--- src/rtl/traffic_interval_timer_if.sv ---
// rtl/traffic_interval_timer_if.sv - controller-to-timer handshake: interval select in, transition conditions out
interface traffic_interval_timer_if #(
  parameter int unsigned W = 8
);
  logic [1:0]   s_IC;
  logic         en_IC;
  logic         not_r;
  logic         c_and_l;
  logic         en_s;
  logic         l_or_notc;
  logic [W-1:0] elapsed;

  // master is the traffic-light controller, slave is the interval timer
  modport master (
    output s_IC,
    output en_IC,
    input  not_r,
    input  c_and_l,
    input  en_s,
    input  l_or_notc,
    input  elapsed
  );

  modport slave (
    input  s_IC,
    input  en_IC,
    output not_r,
    output c_and_l,
    output en_s,
    output l_or_notc,
    output elapsed
  );
endinterface

--- src/rtl/traffic_interval_timer.sv ---
// rtl/traffic_interval_timer.sv - per-phase dwell timer and east car-sensor conditioning for the light controller
module traffic_interval_timer #(
  parameter int unsigned W     = 8,
  parameter int unsigned T_YEL = 3,
  parameter int unsigned T_RR  = 2,
  parameter int unsigned T_NG  = 20,
  parameter int unsigned T_EG  = 10
) (
  input  logic                   clk,
  input  logic                   rst_n,
  input  logic                   car_e,
  traffic_interval_timer_if.slave tif
);

  localparam logic [1:0] PH_YEL = 2'b00;
  localparam logic [1:0] PH_RR  = 2'b01;
  localparam logic [1:0] PH_NG  = 2'b10;
  localparam logic [1:0] PH_EG  = 2'b11;

  // completion fires on the last cycle of the dwell, so compare against T-1
  localparam logic [W-1:0] LIM_YEL = W'(T_YEL - 1);
  localparam logic [W-1:0] LIM_RR  = W'(T_RR - 1);
  localparam logic [W-1:0] LIM_NG  = W'(T_NG - 1);
  localparam logic [W-1:0] LIM_EG  = W'(T_EG - 1);
  localparam logic [W-1:0] CNT_MAX = {W{1'b1}};
  localparam logic [W-1:0] CNT_ONE = W'(1);

  logic         sync_q1;
  logic         car_s;
  logic         car_pend;
  logic [1:0]   prev_ic;
  logic [W-1:0] elapsed_q;

  logic         new_phase;
  logic         eg_entry;
  logic [W-1:0] eff;
  logic [W-1:0] eff_inc;
  logic [W-1:0] elapsed_d;
  logic [W-1:0] limit;
  logic         done;

  always_comb begin
    new_phase = (tif.s_IC != prev_ic);
    eg_entry  = new_phase && (tif.s_IC == PH_EG);
    eff       = new_phase ? '0 : elapsed_q;
    eff_inc   = (eff == CNT_MAX) ? eff : eff + CNT_ONE;
    elapsed_d = tif.en_IC ? eff_inc : eff;
  end

  always_comb begin
    limit = LIM_RR;
    case (tif.s_IC)
      PH_YEL:  limit = LIM_YEL;
      PH_RR:   limit = LIM_RR;
      PH_NG:   limit = LIM_NG;
      PH_EG:   limit = LIM_EG;
      default: limit = LIM_RR;
    endcase
    done = (eff >= limit);
  end

  always_comb begin
    tif.en_s      = (tif.s_IC == PH_YEL) && done;
    tif.not_r     = (tif.s_IC == PH_RR)  && done;
    tif.c_and_l   = (tif.s_IC == PH_NG)  && done && car_pend;
    tif.l_or_notc = (tif.s_IC == PH_EG)  && (done || !car_s);
    tif.elapsed   = eff;
  end

  // car_e is asynchronous to clk; two flops before anything looks at it
  always_ff @(posedge clk or negedge rst_n) begin
    if (!rst_n) begin
      sync_q1 <= 1'b0;
      car_s   <= 1'b0;
    end else begin
      sync_q1 <= car_e;
      car_s   <= sync_q1;
    end
  end

  // entry into east green services the pending car, even if the sensor is still high
  always_ff @(posedge clk or negedge rst_n) begin
    if (!rst_n) begin
      car_pend <= 1'b0;
    end else if (eg_entry) begin
      car_pend <= 1'b0;
    end else if (car_s) begin
      car_pend <= 1'b1;
    end
  end

  always_ff @(posedge clk or negedge rst_n) begin
    if (!rst_n) begin
      prev_ic   <= PH_RR;
      elapsed_q <= '0;
    end else begin
      prev_ic   <= tif.s_IC;
      elapsed_q <= elapsed_d;
    end
  end

endmodule
--- src/flat_wrapper.sv ---
// flat-port wrapper written by rule: the top's interface ports become plain ports
module traffic_interval_timer_flat 
#(
  parameter int unsigned W     = 8,
  parameter int unsigned T_YEL = 3,
  parameter int unsigned T_RR  = 2,
  parameter int unsigned T_NG  = 20,
  parameter int unsigned T_EG  = 10
)
  (clk, rst_n, car_e, tif_s_IC, tif_en_IC, tif_not_r, tif_c_and_l, tif_en_s, tif_l_or_notc, tif_elapsed);
  traffic_interval_timer_if #(.W(W)) tif_i ();
  input  logic clk;
  input  logic rst_n;
  input  logic car_e;
  input wire logic [$bits(tif_i.s_IC)-1:0] tif_s_IC;
  input wire logic [$bits(tif_i.en_IC)-1:0] tif_en_IC;
  output wire logic [$bits(tif_i.not_r)-1:0] tif_not_r;
  output wire logic [$bits(tif_i.c_and_l)-1:0] tif_c_and_l;
  output wire logic [$bits(tif_i.en_s)-1:0] tif_en_s;
  output wire logic [$bits(tif_i.l_or_notc)-1:0] tif_l_or_notc;
  output wire logic [$bits(tif_i.elapsed)-1:0] tif_elapsed;
  assign tif_i.s_IC = tif_s_IC;
  assign tif_i.en_IC = tif_en_IC;
  assign tif_not_r = tif_i.not_r;
  assign tif_c_and_l = tif_i.c_and_l;
  assign tif_en_s = tif_i.en_s;
  assign tif_l_or_notc = tif_i.l_or_notc;
  assign tif_elapsed = tif_i.elapsed;
  traffic_interval_timer #(.W(W), .T_YEL(T_YEL), .T_RR(T_RR), .T_NG(T_NG), .T_EG(T_EG)) u_core (.clk(clk), .rst_n(rst_n), .car_e(car_e), .tif(tif_i));
endmodule
--- config.mk ---
export PLATFORM = asap7
export DESIGN_NAME = traffic_interval_timer_flat
export DESIGN_NICKNAME = d
export VERILOG_FILES = /design/src/rtl/traffic_interval_timer_if.sv /design/src/rtl/traffic_interval_timer.sv /design/src/flat_wrapper.sv
export SDC_FILE = /design/constraint.sdc
export NUM_CORES = 1
export LEC_CHECK = 0
export BUFFER_PORTS_ARGS = -buffer_cell BUFx2_ASAP7_75t_R
export CORE_AREA = 1 1 7.8 8
export CORNER = BC
export DETAILED_ROUTE_END_ITERATION = 12
export DIE_AREA = 0 0 8.8 9
export PLACE_DENSITY_LB_ADDON = 0.1
export SLEW_MARGIN = 20
export SYNTH_ARGS = -nofsm -noshare
export SYNTH_HDL_FRONTEND = slang
export SYNTH_SLANG_ARGS = --single-unit
--- constraint.sdc ---
# times in ps, capacitances in fF
create_clock -name clk -period 350 [get_ports clk]
set_clock_uncertainty 10 [all_clocks]
set_input_delay 17.5 -clock clk [delete_from_list [all_inputs] [get_ports clk]]
set_output_delay 17.5 -clock clk [all_outputs]
set_load 1 [all_outputs]
==> results of run 1 <==
cell usage in the layout (no fill, tap or decap):
cell type,count
AO32x1,1
AND2x2,2
AND4x1,4
NAND2x1,2
OA21x2,2
AOI21x1,1
XNOR2x1,2
OR3x1,3
XOR2x2,4
NOR2x1,7
BUFx2,31
OR4x1,7
OR5x1,2
OAI21x1,2
OA211x2,2
AND3x1,8
AO21x1,1
NAND2x2,1
INVx1,13
OR2x2,1
TIEHIx1,13
DFFASRHQNx1,13
XNOR2x2,2
MAJx2,1
AOI221x1,1
AND5x1,1
AND2x4,1
OA31x2,1
how the worst max path moves through the flow:
| stage | start | to | slack, ps | cells past startpoint |
|---|---|---|---|---|
| after floorplan | u_core.elapsed_q[5] | u_core.elapsed_q[2] | 146 | 5 |
| after global placement | u_core.prev_ic[1] | tif_l_or_notc | 111 | 6 |
| after detailed placement | u_core.prev_ic[1] | tif_l_or_notc | 109 | 6 |
| after CTS | u_core.prev_ic[1] | tif_l_or_notc | 72 | 6 |
| after global routing | u_core.prev_ic[1] | tif_l_or_notc | 63 | 6 |
| final | u_core.prev_ic[1] | tif_l_or_notc | 73 | 6 |
where the power goes:
part | total [mW] | internal (mW) | switching (mW)
sequential | 0.0424 | 0.0398 | 0.00259
clock | 0.0341 | 0.0152 | 0.0189
combinational | 0.0251 | 0.0109 | 0.0142
logic make-up (layout without fill, tap and decap cells):
logic type               after synthesis  after routing
AO/OA/AOI/OAI                         11             11
XOR/XNOR                               8              8
adder cells (fa/ha/maj)                1              1
buffers and inverters                 19             44
flip-flops                            13             13
other                                  1             13
AND/OR/NAND/NOR                       39             39
registers in the layout, indices dropped and copies added, names as in the netlist:
name and count:
u_core.elapsed_q 8, u_core.car_s 1, u_core.prev_ic 2, u_core.sync_q1 1, u_core.car_pend 1
final cells by class:
class / instances / share of cell area, %
multi-input cells: 59 / 40.41
flip-flops and latches: 13 / 30.02
tie cells: 13 / 3.464
inverters: 13 / 3.464
clock buffers: 4 / 1.776
well taps: 50 / 8.881
repair buffers: 27 / 11.99
per-layer routing:
layer  wire [um]  vias to the layer above
M1             -                      374
M2           105                      534
M3           118                       32
M4            18                       15
M5            14                        0
M6             0                        0
M7             0                        -
worst min-delay path: cells and delay by family:
family,cells,cell delay [ps]
buffers and inverters,3,47
==> flow_summary.yaml, run 1 <==
status:
  status: "complete, no violations"
sta:
  whs_ps: 1.872
  period_minus_slack_ps: 276.7
  hold_viol_final: 0
  final.setup.tns_ps: 0
  slew_headroom_pct: 82.79
  finalWorstSetupSlack_ps: 73.31
  finalSetupViolCount: 0
  worst_pin_slew_ps: 55.07
  drv_slew: 0
  rsz0062_at_grt: "false"
  fmax_ghz: 3.614
  period_share_pct: 79.06
finish:
  area_growth_pct: 27.81
  drive_above_1_share_pct: 37.21
  multi_input_area_sq_um: 6.634
  fin_cells: 179
  nFillCells: 252
  finalNetCount: 136
  diodes: 0
  register_area_sq_um: 4.928
  fin_area_sq_um: 16.42
  postLayoutCoreUtil_pct: 36.03
power_and_ir_drop:
  p_leak_nw: 7.865
  ir_drop_mv: 1.033
  p_total_uw: 101.6
  power.density_nw_per_um2: 6189
setup_path:
  r2r-start: "u_core.prev_ic[1]"
  criticalPathCategory: "reg2out"
  cp_data_arrival_time_ps: 249
  worstPathRequired_ps: 323
  path_delay_family: "simple AND/OR/NAND/NOR gates"
  cp_cell_sequence: "XOR2x2 -> NAND2x2 -> AOI221x1 -> OR4x1 -> OA211x2 -> BUFx2"
  crit_path_end_kind: "output pin"
  r2r_cells: 5
  setup.worst_path.start_class: "flop"
  r2r_end: "u_core.elapsed_q[7]"
  max_stage_delay_ps: 60
  slowest_stage: "DFFASRHQNx1"
  ff2ff_setup_slack_ps: 131
  cp_max_fo: 13
  crit_buf_inv: 1
route:
  drc: 0
  drt-initial-drc-count: 8
  via_count: 955
  vias_per_cell: 5.335
  drt_pass1_iterations: 2
  wire_per_inst_um: 1.430
  ant_nets: 0
  wl_um: 256
cts:
  clk_latency_ps: 31
  htreeDepth: 1
  cts_buffers: 3
  clk_pin_slew_ps: 17
  root_buffer: "BUFx2"
  cts_tree: "done"
  ctsResizeCount: 0
  hold_buffers: 10
  clock_path_buffers: 2
  cts_setup_buffers: 0
  clock_sinks: 13
yosys:
  yosys_warnings: 1
  synthAdderAreaFrac_pct: 1.022
  synthCells: 92
  netlist.area_leader.share_pct: 38.37
  synth-compound-area-share_pct: 11.01
  synth-simple-area-share_pct: 29.40
  synth_largest_area_cell: "DFFASRHQNx1"
  synth_top_cells_by_count: "DFFASRHQNx1, INVx1, AND3x1"
  synth.distinct_cells: 30
  synth_comb_area_leader: "simple AND/OR/NAND/NOR gates"
  synth_area_leaders: "DFFASRHQNx1, OR4x1, AND3x1"
  yosysSeqAreaShare_pct: 38.37
  ys_async_sr_fraction_pct: 100.0
  synth-main-ff-cell: "DFFASRHQNx1"
  yosys.area_share.xor_xnor_pct: 10.22
  syn_area_sq_um: 12.85
  synth-seq-cells: 13
  syn_area_per_cell_sq_um: 0.1396
grt:
  groute.layer.m3.usage_pct: 8.464
  grt_pass1_wl_um: 429
  busiest_layer: "M2"
  grt_use_total_pct: 4.371
  grt_pass1_vias: 956
  grt_max_degree: 14
  grtUsagem4_pct: 1.510
  grt.overflow.total: 0
  use_m2_pct: 9.202
hold_path:
  hp-class: "in2async"
place:
  place_ws_ps: 109.1
  hpwl_um: 197.3
  io_buffer_count: 17
  place.gp.congestion: 0.4891
  dp.cells: 165
  place_area_sq_um: 15.40
flow_run:
  drv_cap: 0
floorplan:
  die_h_um: 9
  core_area_sq_um: 45.56
  ios: 18
  die_w_um: 8.800
  die-area_sq_um: 79.20
  num_rows: 25
  initial_core_util_pct: 28.19
(Power assumes the default switching activity.)
==> inputs of run 2 (changes only) <==
==> constraint.sdc (replaced) <==
# times in ps, capacitances in fF
create_clock -name clk -period 270 [get_ports clk]
set_clock_uncertainty 10 [all_clocks]
set_input_delay 13.5 -clock clk [delete_from_list [all_inputs] [get_ports clk]]
set_output_delay 13.5 -clock clk [all_outputs]
set_load 1 [all_outputs]
==> run 2 against run 1 <==
Combinational power increased by 57%; non-clock buffer count increased by 9; clock power increased by 28%; critical path depth unchanged; worst setup slack got worse by 59 ps; global-route usage about the same; sequential share of layout area decreased by 1.3 points; via count increased by 6.5%; first-iteration DRC count increased to 5.3 times the previous value; flip-flop and latch count unchanged; routed wire length increased by 5.5%; highest routed layer unchanged.
==> flow_summary.yaml, run 2 (synthesis gave the netlist of run 1 again) <==
cts:
  cts_tree: "done"
  clock_sinks: 13
  root_buffer: "BUFx2"
  clk_latency_ps: 31
  ctsResizeCount: 0
  cts_buffers: 3
  clock_path_buffers: 2
  htreeDepth: 1
  clk_pin_slew_ps: 17
route:
  ant_nets: 0
  via_count: 1017
  maxUsedRoutingLayer: "M5"
  vias_per_cell: 5.410
  drt_pass1_iterations: 3
  wirelength_m2_um: 110
  drc: 0
  wl_um: 270
  route.m3.wl_um: 129
  drt-initial-drc-count: 42
  wire_per_inst_um: 1.436
  route.m4.wl_um: 18
setup_path:
  cp_data_arrival_time_ps: 233
  r2r-start: "u_core.elapsed_q[5]"
  slowest_stage: "DFFASRHQNx1"
  crit_path_end_kind: "output pin"
  cp_cell_sequence: "XOR2x2 -> NAND2x2 -> AOI221x1 -> OR4x1 -> OA211x2 -> BUFx2"
  setup.worst_path.start_class: "flop"
  cp_max_fo: 11
  worstPathRequired_ps: 247
  criticalPathCategory: "reg2out"
  r2r_end: "u_core.elapsed_q[2]"
  r2r_cells: 5
  max_stage_delay_ps: 53
  ff2ff_setup_slack_ps: 53
grt:
  grt.overflow.total: 0
  grt_use_total_pct: 4.361
  grt_pass1_vias: 938
  grt_pass1_wl_um: 414
  grt_max_degree: 14
power_and_ir_drop:
  p_sw_uw: 47.03
  p_comb_share_pct: 28.7
  ir_drop_mv: 1.199
  power.density_nw_per_um2: 8006
  swShare_pct: 34.20
  power_frac_seq_pct: 39.6
  p_int_uw: 90.47
  p_total_uw: 137.5
  p_leak_nw: 8.586
  power_frac_clock_pct: 31.7
finish:
  layout_common_cells: "BUFx2, INVx1, DFFASRHQNx1, TIEHIx1, AND3x1"
  diodes: 0
  final_common_cell: "BUFx2"
  regMostFlops: "u_core.elapsed_q"
  fin_area_sq_um: 17.18
  largest_reg_flops: 8
  area_growth_pct: 33.71
  nFillCells: 262
  drive_above_1_share_pct: 41.30
  reg_top3: "u_core.elapsed_q (8), u_core.prev_ic (2)"
  finalNetCount: 145
hold_path:
  min_from: "car_e"
  min_path_cells: 4
  hold_end: "u_core.sync_q1"
  hp-class: "in2reg"
floorplan:
  die_w_um: 8.800
  die-area_sq_um: 79.20
  num_rows: 25
  initial_core_util_pct: 28.19
  core_area_sq_um: 45.56
  die_h_um: 9
  ios: 18
status:
  status: "complete, no violations"
sta:
  fmax_ghz: 3.904
  period_share_pct: 94.87
  final.setup.tns_ps: 0
  drv_slew: 0
  hold_viol_final: 0
  rsz0062_at_grt: "false"
  finalSetupViolCount: 0
  period_minus_slack_ps: 256.2
  worst_pin_slew_ps: 54.88
  slew_headroom_pct: 82.85
place:
  hpwl_um: 200.1
  place_area_sq_um: 15.48
  place.gp.congestion: 0.4882
  io_buffer_count: 17
flow_run:
  drv_cap: 0
==> run 2: timing repair <==
item	4_1_cts	5_1_grt
setup buffers	0	6
setup endpoints to repair	0	1
hold buffers	12	0
endpoints found under the hold margin	18	0
==> run 2: area by class of cell <==
| type | instances | area, sq um | area share [%] |
|---|---|---|---|
| Inverter | 13 | 0.5686 | 3.311 |
| Tie cell | 13 | 0.5686 | 3.311 |
| Multi-Input combinational cell | 59 | 6.634 | 38.62 |
| Clock buffer | 4 | 0.2916 | 1.698 |
| Tap cell | 50 | 1.458 | 8.489 |
| Timing Repair Buffer | 36 | 2.726 | 15.87 |
| Sequential cell | 13 | 4.928 | 28.69 |
==> run 2: per-stage QoR <==
| step | setup slack [ps] | cells | hold WS (ps) | utilization (%) |
|---|---|---|---|---|
| after detailed placement | 44.32 | 166 | 4.625 | 33.98 |
| after global placement | 48.23 | 166 | 4.633 | 33.98 |
| final | 13.85 | 188 | 5.457 | 37.70 |
| after floorplan | 65.97 | 104 | -22.29 | - |
| after global routing | 5.814 | 188 | 3.967 | 37.70 |
| after CTS | 7.498 | 182 | 4.406 | 36.54 |
==> run 2: critical path, delay by kind of cell, from the launching register on <==
family	cells	cell delay, ps
and+or+nand+nor	2	60
AOI/OAI and AO/OA	2	41
DFF	1	53
xor gates and xnor gates	1	32
buffers and inverters	1	14
==> run 2: how the worst max path moves through the flow <==
stage                             start                  end  slack, ps
floorplan           u_core.elapsed_q[5]  u_core.elapsed_q[2]         66
global placement      u_core.prev_ic[0]        tif_l_or_notc         48
detailed placement    u_core.prev_ic[0]        tif_l_or_notc         44
CTS                   u_core.prev_ic[0]        tif_l_or_notc          7
global route          u_core.prev_ic[0]        tif_l_or_notc          6
finish                u_core.prev_ic[0]        tif_l_or_notc         14
==> run 2: power groups by stage <==
| stage | registers [mW] | logic [mW] | clock network (mW) |
|---|---|---|---|
| final | 0.0544 | 0.0395 | 0.0436 |
| after detailed placement | 0.0559 | 0.0306 | 0 |
| after global placement | 0.0559 | 0.0305 | 0 |
| after global routing | 0.0547 | 0.0414 | 0.0470 |
| after floorplan | 0.0552 | 0.0269 | 0 |
| after CTS | 0.0545 | 0.0345 | 0.0451 |
==> run 2: metal layers <==
metal / global-route usage (%) / vias up
M7: 0 / -
M5: 2.193 / 0
M4: 1.667 / 15
M3: 8.712 / 43
M1: - / 391
M2: 8.771 / 568
M6: 0 / 0
